[src/rtl/dmem_port_arbiter_pkg.sv]
// Shared types and widths for the data-memory port arbiter.
package dmem_port_arbiter_pkg;

  localparam int unsigned DATA_W      = 32;
  localparam int unsigned DMEM_ADDR_W = 14;
  localparam int unsigned CNT_W       = 8;

  typedef enum logic {
    CPU_OWN  = 1'b0,
    HOST_OWN = 1'b1
  } arb_state_e;

endpackage

[src/rtl/dmem_port_arbiter_sat_counter.sv]
// 8-bit up-counter with synchronous clear (priority) and saturation at all-ones.
module dmem_port_arbiter_sat_counter
  import dmem_port_arbiter_pkg::*;
#(
  parameter int unsigned W = CNT_W
) (
  input  logic         clk,
  input  logic         reset,
  input  logic         inc_i,
  input  logic         clr_i,
  output logic [W-1:0] cnt_o
);

  logic [W-1:0] cnt_q;
  logic [W-1:0] cnt_d;

  always_comb begin
    cnt_d = cnt_q;
    if (clr_i) begin
      cnt_d = '0;
    end else if (inc_i && (cnt_q != {W{1'b1}})) begin
      cnt_d = cnt_q + W'(1);
    end
  end

  always_ff @(posedge clk or posedge reset) begin
    if (reset) begin
      cnt_q <= '0;
    end else begin
      cnt_q <= cnt_d;
    end
  end

  assign cnt_o = cnt_q;

endmodule

[src/rtl/dmem_port_arbiter.sv]
// Arbitrates the single data-memory port between the MEM stage and the host,
// bounding host wait via a starvation counter and CPU stall via a burst limit.
module dmem_port_arbiter
  import dmem_port_arbiter_pkg::*;
#(
  parameter int unsigned ADDR_W     = DMEM_ADDR_W,
  parameter int unsigned MAX_WAIT   = 4,
  parameter int unsigned HOST_BURST = 4
) (
  input  logic              clk,
  input  logic              reset,
  input  logic              cpu_req,
  input  logic              cpu_we,
  input  logic [ADDR_W-1:0] cpu_addr,
  input  logic [DATA_W-1:0] cpu_wdata,
  output logic [DATA_W-1:0] cpu_rdata,
  output logic              cpu_stall,
  input  logic              host_req,
  input  logic              host_we,
  input  logic [ADDR_W-1:0] host_addr,
  input  logic [DATA_W-1:0] host_wdata,
  output logic              host_gnt,
  output logic              host_rvalid,
  output logic [DATA_W-1:0] host_rdata,
  output logic              mem_we,
  output logic [ADDR_W-1:0] mem_addr,
  output logic [DATA_W-1:0] mem_wdata,
  input  logic [DATA_W-1:0] mem_rdata
);

  arb_state_e        state_q;
  arb_state_e        state_d;
  logic              host_rvalid_q;
  logic              host_rvalid_d;
  logic [DATA_W-1:0] host_rdata_q;
  logic [DATA_W-1:0] host_rdata_d;
  logic [CNT_W-1:0]  wait_cnt;
  logic [CNT_W-1:0]  burst_cnt;
  logic              host_win;
  logic              wait_inc;

  // Grant decision: host wins when the CPU is idle or its wait/burst bound says so.
  always_comb begin
    host_win      = 1'b0;
    state_d       = state_q;
    host_rvalid_d = 1'b0;
    host_rdata_d  = host_rdata_q;
    case (state_q)
      CPU_OWN:  host_win = host_req && (!cpu_req || (wait_cnt == CNT_W'(MAX_WAIT - 1)));
      HOST_OWN: host_win = host_req && (!cpu_req || (burst_cnt < CNT_W'(HOST_BURST)));
      default:  host_win = 1'b0;
    endcase
    state_d = host_win ? HOST_OWN : CPU_OWN;
    if (host_win && !host_we) begin
      host_rvalid_d = 1'b1;
      host_rdata_d  = mem_rdata;
    end
  end

  // A host denied while the CPU is served accumulates wait; anything else clears it.
  assign wait_inc = host_req & cpu_req & ~host_win;

  dmem_port_arbiter_sat_counter #(.W(CNT_W)) u_wait_cnt (
    .clk   (clk),
    .reset (reset),
    .inc_i (wait_inc),
    .clr_i (~wait_inc),
    .cnt_o (wait_cnt)
  );

  // Burst count is zero whenever the CPU owns the port, so the first host grant lands on 1.
  dmem_port_arbiter_sat_counter #(.W(CNT_W)) u_burst_cnt (
    .clk   (clk),
    .reset (reset),
    .inc_i (host_win),
    .clr_i (~host_win),
    .cnt_o (burst_cnt)
  );

  always_ff @(posedge clk or posedge reset) begin
    if (reset) begin
      state_q       <= CPU_OWN;
      host_rvalid_q <= 1'b0;
      host_rdata_q  <= '0;
    end else begin
      state_q       <= state_d;
      host_rvalid_q <= host_rvalid_d;
      host_rdata_q  <= host_rdata_d;
    end
  end

  // Reset forces the grant and write strobe low immediately, not just at the next edge.
  assign host_gnt    = host_win & ~reset;
  assign cpu_stall   = cpu_req & host_gnt;
  assign mem_we      = ~reset & (host_gnt ? host_we : (cpu_req & cpu_we));
  assign mem_addr    = host_gnt ? host_addr  : cpu_addr;
  assign mem_wdata   = host_gnt ? host_wdata : cpu_wdata;
  assign cpu_rdata   = mem_rdata;
  assign host_rvalid = host_rvalid_q;
  assign host_rdata  = host_rdata_q;

endmodule

[config.mk]
export PLATFORM = asap7
export DESIGN_NAME = dmem_port_arbiter
export DESIGN_NICKNAME = d
export VERILOG_FILES = /design/src/rtl/dmem_port_arbiter_pkg.sv /design/src/rtl/dmem_port_arbiter_sat_counter.sv /design/src/rtl/dmem_port_arbiter.sv
export SDC_FILE = /design/constraint.sdc
export NUM_CORES = 1
export LEC_CHECK = 0
export BUFFER_PORTS_ARGS = -buffer_cell BUFx2_ASAP7_75t_R
export CORE_MARGIN = 1.5
export CORE_UTILIZATION = 46
export CORNER = BC
export CTS_CLUSTER_SIZE = 14
export DETAILED_ROUTE_END_ITERATION = 12
export HOLD_SLACK_MARGIN = 3.0
export PLACE_DENSITY = 0.83
export SLEW_MARGIN = 30
export SYNTH_ARGS = -nofsm -noshare
export SYNTH_HDL_FRONTEND = slang
export SYNTH_SLANG_ARGS = --single-unit
[constraint.sdc]
# times in ps, capacitances in fF
create_clock -name clk -period 310 [get_ports clk]
set_input_delay 77.5 -clock clk [delete_from_list [all_inputs] [get_ports clk]]
set_output_delay 77.5 -clock clk [all_outputs]
set_load 0.5 [all_outputs]
Yosys cells after proc, flatten, opt, wreduce, memory -nomap -nowiden
Index checks and enable logic that the tools add are counted.
- bits in registers: 50
- logic and storage cells: 41
- output and inout port bits: 114
- bitwise gates (word level): 9
- $add $sub $neg: 2
- reduce and logical (&&, ||, !) cells: 9
- muxes and demuxes: 10
- equality and inequality tests: 5
- magnitude comparators: 1
- operators with widths (kind ; count):
    32-bit two-way mux ; 1
    8-bit two-way mux ; 4
    8-bit by 1-bit adder with 8-bit output, second input constant ; 2
    8-bit != test, second input constant ; 2
    14-bit two-way mux ; 1
    8-bit by 2-bit == test with 1-bit output, second input constant ; 1
    8-bit by 3-bit < comparator with 1-bit output, second input constant ; 1
    1-bit AND ; 6
    1-bit logical AND ; 5
    1-bit two-way mux ; 3
    1-bit inverter ; 3
    1-bit zero test ; 2
    1-bit logical OR ; 2
    2-bit by 1-bit != test with 1-bit output, second input constant ; 1
    2-bit != test, second input constant ; 1
    1-bit one-hot mux with 2 select lines ; 1

Logic depth before layout (Yosys ltp)
Gate-level depths: netlist of the first run.
- depth in word-level cells: 9
- gate-level depth with buffers: 7

Hierarchy
A second synthesis of the first run with hierarchy kept.
- cell total of the unflattened synthesis: 398
- area, all modules: 48.872 um^2
- by module, submodules not included (module ; area an instance (um^2) ; cells each ; times used):
    dmem_port_arbiter ; 36.363 ; 306 ; 1
    dmem_port_arbiter_sat_counter ; 6.255 ; 46 ; 2

Worst setup path before layout of the first run
No wires, ideal clock.
- path kind: input to output
- start: input reset
- end: output mem_addr[10]
- arrival: 207.1 ps
- stages: 4
- path buffers: 1
- path slack: 25.4 ps
- cells stage by stage: INVx1 BUFx2 AND2x2 AO22x1
- longest elaborated chain between the ends: 3
- ends and longest elaborated chain (element ; line ; RTL):
    from (decl) ; dmem_port_arbiter.sv:11 ; input logic reset,
    1-bit inverter ; dmem_port_arbiter.sv:93 ; assign host_gnt = host_win & ~reset;
    1-bit AND ; dmem_port_arbiter.sv:93 ;
    14-bit two-way mux ; dmem_port_arbiter.sv:96 ; assign mem_addr = host_gnt ? host_addr : cpu_addr;
    to (decl) ; dmem_port_arbiter.sv:26 ; output logic [ADDR_W-1:0] mem_addr,
Every way passes these cells.

Worst setup path after layout of the first run
- start: register u_burst_cnt.cnt_q[2] (netlist: u_burst_cnt.cnt_o[2])
- end: output mem_wdata[23]
- longest elaborated chain between the ends: 6
- ends and longest elaborated chain (element ; line ; RTL):
    from (decl) ; dmem_port_arbiter_sat_counter.sv:14 ; logic [W-1:0] cnt_q;
    from (signal assigned) ; dmem_port_arbiter_sat_counter.sv:30 ; cnt_q <= cnt_d;
    8-bit by 3-bit < comparator with 1-bit output ; dmem_port_arbiter.sv:50 ; HOST_OWN: host_win = host_req && (!cpu_req || (burst_cnt < CNT_W'(HOST_BURST)));
    1-bit logical OR ; dmem_port_arbiter.sv:50 ;
    1-bit logical AND ; dmem_port_arbiter.sv:50 ;
    1-bit one-hot mux with 2 select lines ; dmem_port_arbiter.sv:48 ; case (state_q)
    1-bit AND ; dmem_port_arbiter.sv:93 ;
    32-bit two-way mux ; dmem_port_arbiter.sv:97 ; assign mem_wdata = host_gnt ? host_wdata : cpu_wdata;
    to (decl) ; dmem_port_arbiter.sv:27 ; output logic [DATA_W-1:0] mem_wdata,
Every way passes these cells.

==> results of run 1 <==
cell usage after synthesis (2+ instances only):
cell,number
BUFx2_ASAP7_75t_R,47
NAND3x1_ASAP7_75t_R,2
BUFx6f_ASAP7_75t_R,6
XOR2x2_ASAP7_75t_R,4
OA21x2_ASAP7_75t_R,8
AOI22x1_ASAP7_75t_R,32
AO31x2_ASAP7_75t_R,3
NAND2x1_ASAP7_75t_R,10
DFFASRHQNx1_ASAP7_75t_R,50
OR3x1_ASAP7_75t_R,4
OR5x1_ASAP7_75t_R,2
AND4x1_ASAP7_75t_R,3
OA211x2_ASAP7_75t_R,6
OR2x2_ASAP7_75t_R,3
NOR2x1_ASAP7_75t_R,36
OA31x2_ASAP7_75t_R,2
BUFx12f_ASAP7_75t_R,4
BUFx3_ASAP7_75t_R,2
OR4x1_ASAP7_75t_R,3
AND3x1_ASAP7_75t_R,5
AND2x2_ASAP7_75t_R,50
INVx1_ASAP7_75t_R,44
AO22x1_ASAP7_75t_R,46
through the flow:
step,total power [mW],utilization [%],cells,TNS [ps],hold WS (ps)
after floorplan,0.382,-,425,0,37.2
after global placement,0.477,63.8,693,0,38.2
after detailed placement,0.480,63.8,693,0,38.3
after CTS,0.601,66.9,720,-40.5,37.9
after global routing,0.629,67.9,726,-233,39.1
final,0.606,67.9,726,-5.67,37.8
area by class of cell:
class | instances | share of cell area (%)
Multi-Input combinational cell | 223 | 35.0
Timing Repair Buffer | 276 | 29.7
Sequential cell | 50 | 25.9
Tap cell | 76 | 3.02
Tie cell | 50 | 2.98
Inverter | 44 | 2.65
Clock buffer | 6 | 0.736
Clock inverter | 1 | 0.0994
worst max-delay path: stages, from the launching register on:
cell	delay, ps
DFFASRHQNx1_ASAP7_75t_R	48
BUFx3_ASAP7_75t_R	15
AND3x1_ASAP7_75t_R	19
AND5x2_ASAP7_75t_R	27
OA31x2_ASAP7_75t_R	33
BUFx6f_ASAP7_75t_R	19
AO22x2_ASAP7_75t_R	17
BUFx3_ASAP7_75t_R	12
per-layer routing:
layer / up-vias / part of all wire [%] / global-route usage, %
M4: 95 / 15 / 5.22
M2: 2373 / 36 / 20.8
M1: 1742 / - / -
M5: 0 / 6.1 / 3.24
M3: 423 / 43 / 18.8
M6: 0 / 0 / 0
M7: - / 0 / 0
final timing paths:
| kind | end | start |
|---|---|---|
| setup / recovery | mem_wdata[23] | u_burst_cnt.cnt_o[2] |
| setup reg to reg | host_rdata[5] | u_burst_cnt.cnt_o[2] |
| max in group asynchronous | host_rdata[19] | reset |
| min in group asynchronous | u_wait_cnt.cnt_o[4] | reset |
| hold reg to reg | host_rdata[18] | host_rdata[18] |
| hold / removal | host_rdata[18] | host_rdata[18] |
what timing repair did:
action	in CTS	in global routing
cloned	9	0
endpoints found under the setup margin	46	47
setup buffers	11	6
pin swaps	5	18
hold buffers	0	0
endpoints found under the hold margin	0	0
gates resized for setup	31	29
flip-flops by register name, indices dropped and copies added (netlist names):
register	flops
host_rdata	32
u_burst_cnt.cnt_o	8
u_wait_cnt.cnt_o	8
host_rvalid	1
state_q	1
cell usage in the layout (no fill, tap or decap), types with 2 or more instances in the layout:
cell / netlist / final
XOR2x2_ASAP7_75t_R: 4 / 4
AND2x2_ASAP7_75t_R: 50 / 50
AO22x2_ASAP7_75t_R: 0 / 17
AND4x1_ASAP7_75t_R: 3 / 3
TIEHIx1_ASAP7_75t_R: 1 / 50
AO31x2_ASAP7_75t_R: 3 / 3
OR3x1_ASAP7_75t_R: 4 / 4
NAND2x1_ASAP7_75t_R: 10 / 10
AO22x1_ASAP7_75t_R: 46 / 29
INVx1_ASAP7_75t_R: 44 / 43
OA21x2_ASAP7_75t_R: 8 / 8
BUFx2_ASAP7_75t_R: 47 / 230
OR5x1_ASAP7_75t_R: 2 / 2
OA211x2_ASAP7_75t_R: 6 / 6
OR4x1_ASAP7_75t_R: 3 / 3
DFFASRHQNx1_ASAP7_75t_R: 50 / 50
OA31x2_ASAP7_75t_R: 2 / 3
OR2x2_ASAP7_75t_R: 3 / 3
BUFx6f_ASAP7_75t_R: 6 / 12
AOI22x1_ASAP7_75t_R: 32 / 32
NAND3x1_ASAP7_75t_R: 2 / 2
AND3x1_ASAP7_75t_R: 5 / 4
NOR2x1_ASAP7_75t_R: 36 / 36
BUFx3_ASAP7_75t_R: 2 / 38
cells by family after synthesis:
family / Yosys count / share of synthesized area [%]
buffers and inverters: 103 / 14.5
and+or+nand+nor: 119 / 20.9
AOI/OAI and AO/OA: 98 / 26.2
other: 1 / 0.0850
DFF: 50 / 36.8
xor gates and xnor gates: 5 / 1.56
power by group through the flow:
stage | clock network (mW) | logic, mW | registers [mW]
final | 0.112 | 0.244 | 0.250
after CTS | 0.115 | 0.237 | 0.250
after floorplan | 0 | 0.129 | 0.253
after global routing | 0.120 | 0.257 | 0.252
after global placement | 0 | 0.221 | 0.256
after detailed placement | 0 | 0.224 | 0.256
==> results.txt, run 1 <==
The run finished, with violations left. The checks that failed: negative setup slack. The clock sink count came out at 50. The average wire length per cell after detail routing is 2.19 um. Setup repair after global routing could not meet its margin everywhere.

In the detailed route, the total length drawn on M4 is 241 um. The final number of max-transition violations is 0. The wire length on M2 came out at 570 um.

The initial standard-cell utilization of the core came out at 47.6%. The worst setup path is launched from a register. The setup slack after placement is 21.1 ps. The minimum clock period is 312 ps.

The area growth from synthesis to final layout came out at 42.5%. The die covers 184 um2. Sorting the synthesized cells by area gives the leading types as DFFASRHQNx1_ASAP7_75t_R 37%, AO22x1_ASAP7_75t_R 12%, AOI22x1_ASAP7_75t_R 9.1%, AND2x2_ASAP7_75t_R 8.5%, BUFx2_ASAP7_75t_R 6.7%. The number of search-and-repair iterations in the first detailed-routing pass came out at 3. The clock passes through at most 2 buffers. Summing all multi-input logic gate instances after layout gives 25.7 um2. The number of violations reported at the end of detailed-routing iteration 0 is 76. The number of fill cells came out at 545. The number of synthesis warnings came out at 1.

The mapped netlist covers 51.5 um2. The placed instance area came out at 68.9 um2. The congestion estimate from routability-driven global placement came to 0.566.

The H-tree depth is 2. The leftover overflow at the end of global routing is 0. The first-pass GRT wire length came out at 2310 um. The synthesized netlist contains 27 unique library cells. The maximum operating frequency came out at 3210 MHz. The internal reg-to-reg setup slack came out at 55 ps. The share of the Yosys chip area taken by registers is 36.8%. TritonCTS built the clock tree. The latest clock arrival within the worst-skew pair came out at 41 ps. The clock transition time at the flip-flop clock pins of the worst setup and hold paths came out at 31 ps. The worst hold path depth is 1. The count of buffers inserted at the top-level ports is 243. The part of the power in the clock network came out at 18.5%.

The final standard cell area without fillers is 73.3 um2. The detailed placer's ending HPWL came out at 1220 um. Of the cells placed in the final design, the portion with a size suffix greater than 1 is 58.6%. The total routing usage reported by global routing came out at 9.77%. At the end of the flow, the number of nets in the layout was 780. The post-detailed-routing wire length came out at 1590 um. The area share of the largest cell type after synthesis is 36.8%. The largest vdd supply drop is 0.00340 V. The part of the power in registers is 41.2%.

The pin slew with the least headroom to its limit is 146 ps. The switching power share of the total is 32.9%. At the worst endpoint, the arrival time is 234 ps.

The floorplan core area is 108 um2. The data required time of the critical path is 233 ps. The clock skew after layout came out at 3.63 ps. The fraction of registers with async set or reset after synthesis is 100%. The via count of the first global-routing pass came to 4317. Using the TritonRoute via totals, the vias-per-cell ratio works out to 6.38. In this run the power density over the cells is 8270 nW/um2. The number of clock buffers added by TritonCTS is 5. The die span in x came out at 13.6 um. The floorplan has 38 rows. The most instantiated flip-flop cell in the synthesis netlist is DFFASRHQNx1_ASAP7_75t_R. In this run the count of I/O pins placed on the die edge is 244. The number of antenna diodes in the final layout is 0. The maximum fanout along the worst path came out at 8. The portion of total power attributed to combinational logic came out at 40.3%.

The number of remaining DRC errors came out at 0. The net switching power of the design came out at 0.200 mW. The share of the cycle needed by the critical path after routing came out at 101%. The average cell area after synthesis came out at 0.137 um2. The count of vias placed by the detailed router came out at 4633. The total of endpoints with negative setup slack in the final report came out at 9. Once detail routing completed, the nets flagged for antenna violations numbered 0. The number of cells on the worst reg-to-reg path is 7.

The max capacitance violation total is 0. The class of the tightest hold or removal check is reg2reg. The M3 wire length is 681 um.

The leakage dissipation came out at 38.9 nW. The post-synthesis instance total came out at 376. In this run the clock root is driven by a BUFx2_ASAP7_75t_R. From bottom edge to top edge, the die measures 13.6 um. The headroom to the max-slew limit is 54.5%. Registers take 19.0 um2. Synthesis inferred 50 register bits. Internal power comes to 0.406 mW. The critical path is of the reg2out type. The synthesized design spends more area on one cell type than any other, namely DFFASRHQNx1_ASAP7_75t_R.

The final-report hold violation count is 0. The kind of capture point of the worst setup path is an output port. The pin count of the biggest net entering global routing came out at 73. The worst setup margin came out at -1.83 ps.
No activity file was read; power rests on OpenSTA's default activity.
==> run 2: changes to the inputs <==
SETUP_SLACK_MARGIN = 50.0   (was unset)
==> results.txt, run 2 (synthesis gave the netlist of run 1 again) <==
Summed over all layers, the routed wires come to 1690 um. The storage element area came out at 19.0 um2. The total power came out at 0.620 mW. The final reports fail on negative setup slack. For this configuration, the core starts out at a cell density of 47.6%. The clock sink count is 50. Counting stages on the worst path, the most repeated cell is BUFx3_ASAP7_75t_R.

The internal reg-to-reg setup slack came out at 42 ps. The residual antenna-violating net count after detailed routing is 0. The worst setup margin is -2.36 ps. The count of vias placed by the detailed router came out at 4880. The largest vdd supply drop is 0.00332 V. The clock skew after layout came out at 5.29 ps. The pin slew with the least headroom to its limit came out at 149 ps. The number of core rows is 38. The worst path buffer plus inverter count came out at 3. In this run the power density over the cells is 8190 nW/um2. The signal on the critical path passes through BUFx3 -> NAND3x1 -> OR5x2 -> BUFx6f -> AO31x2 -> AO22x2 -> BUFx3. The number of flip-flops in the largest register came out at 32. The leakage dissipation came out at 40.9 nW. The proportion of layout cells with a drive suffix above 1 is 60.6%. In the layout the commonest cells are 208 x BUFx2_ASAP7_75t_R, 62 x BUFx3_ASAP7_75t_R, 50 x AND2x2_ASAP7_75t_R, 50 x DFFASRHQNx1_ASAP7_75t_R, 50 x TIEHIx1_ASAP7_75t_R. The count of pins on the block boundary came out at 244. The number of clock buffers added by TritonCTS is 5. The share of the cycle needed by the critical path after routing came out at 101%.

The first-pass GRT wire length is 2300 um. The detailed placer's ending HPWL is 1210 um. The buffer levels on the longest clock path is 2.

The flow ran to the end, but the final reports show violations. The max capacitance violation total is 0. The clock transition time at the flip-flop clock pins of the worst setup and hold paths came out at 31 ps. The average wire length per cell after detail routing came out at 2.30 um. Setup repair after global routing could not meet its margin everywhere. For this run, design rule violations remaining after detail routing come to 0. The critical path starts at u_burst_cnt.cnt_o[3]. The count of nets after finishing is 788.

The count of buffers inserted at the top-level ports came out at 243. The weighted congestion reported at the end of routability-driven placement is 0.563. The root buffer cell chosen for the clock tree is BUFx2_ASAP7_75t_R. Cells fill 70.1% of the core in the end. The maximum operating frequency came out at 3200 MHz.

The class of the tightest hold or removal check is reg2reg. The number of violations reported at the end of detailed-routing iteration 0 came out at 63. The data arrival time of the critical path is 235 ps. The hold path startpoint is host_rdata[19]. The total of endpoints with negative setup slack in the final report is 4. In this design, the stage delay of the slowest critical-path cell is 51 ps. The final antenna diode count came out at 0. The final-report hold violation count came out at 0. The area growth from synthesis to final layout came out at 47.2%.

The critical path is of the reg2out type. Before antenna repair, the detailed router went through 3 iterations. The H-tree depth came out at 2. The number of vias per cell came out at 6.65.

The filler cells instantiated in the layout total 548. The maximum fanout along the worst path is 6. The final number of max-transition violations came out at 0. The data required time of the critical path came out at 233 ps. The number of hold buffers added after CTS came out at 0. Headroom to the max-slew limit came out at 53.6%.

STA classifies the critical path endpoint as an output port. The floorplan core area is 108 um2. The library cell used most frequently in the layout, excluding fill and tap cells, is BUFx2_ASAP7_75t_R. The later pin in the worst-skew pair is clocked with a latency of 43 ps.

In the final layout, the multi-input gates occupy 27.5 um2. The die boundary height is 13.6 um. The pin count of the biggest net entering global routing came out at 73.

Summed over all failing endpoints, the final setup total negative slack is -3.44 ps. The launch instance of the worst register-to-register path is u_burst_cnt.cnt_o[3]. The worst setup path is launched from a register. The via count of the first global-routing pass was 4339. The die span in x came out at 13.6 um. On the critical path, the stage with the largest delay is an instance of DFFASRHQNx1_ASAP7_75t_R. The die covers 184 um2. The leftover overflow at the end of global routing is 0.

TritonCTS built the clock tree. The total routing usage reported by global routing came out at 9.55%. The minimum clock period came out at 312 ps. In this design, the largest share of critical-path delay is due to flip-flops.
run 2: changes by cell type in the layout (fill, tap and decap cells not counted), moves of 5 or more:
cell / delta
AO22x1_ASAP7_75t_R: -5
AO22x2_ASAP7_75t_R: +5
BUFx3_ASAP7_75t_R: +24
AO31x2_ASAP7_75t_R: +6
BUFx2_ASAP7_75t_R: -22
run 2: where the power goes:
| part | switching [mW] | internal, mW |
|---|---|---|
| Combinational | 0.107 | 0.148 |
| Clock | 0.0755 | 0.0385 |
| Sequential | 0.0247 | 0.226 |
| Total | 0.207 | 0.413 |
run 2: layout make-up:
type                       count  area share [%]
clock buffer                   6           0.712
clock inverter                 1          0.0963
inverter                      44            2.56
multi-input combinational    229            36.3
sequential                    50            25.0
tap                           76            2.93
tie                           50            2.89
timing repair buffer         278            29.5
run 2: per-layer routing:
metal / track usage [%] / wire, um / share of wire [%]
M2: 21.2 / 588 / 35
M3: 17.7 / 735 / 44
M4: 4.79 / 253 / 15
M5: 3.40 / 109 / 6.5
M6: 0 / 0 / 0
M7: 0 / 0 / 0
run 2: repair_timing:
| action | 4_1_cts | 5_1_grt |
|---|---|---|
| pin swaps | 7 | 40 |
| resized for setup | 28 | 63 |
| endpoints found under the setup margin | 49 | 49 |
| gates cloned | 4 | 10 |
| setup buffers | 13 | 9 |
run 2: metrics by stage:
stage	hold slack (ps)	instance area, um2	instances	setup WS, ps
2_1_floorplan	37.2	53.6	425	52.7
3_3_place_gp	38.2	68.7	691	24.5
3_5_place_dp	38.4	68.7	691	19.7
4_1_cts	38.2	72.0	715	-1.92
5_1_grt	39.3	75.7	734	-8.29
6_report	38.3	75.7	734	-2.36
run 2: worst paths after layout:
path	endpoint	cells past startpoint
worst min-delay path	host_rdata[19]	1
worst max register to register	host_rdata[5]	9
worst min register to register	host_rdata[19]	1
worst max-delay path	mem_wdata[18]	7
min in group asynchronous	u_burst_cnt.cnt_o[2]	3
max in group asynchronous	host_rdata[31]	4
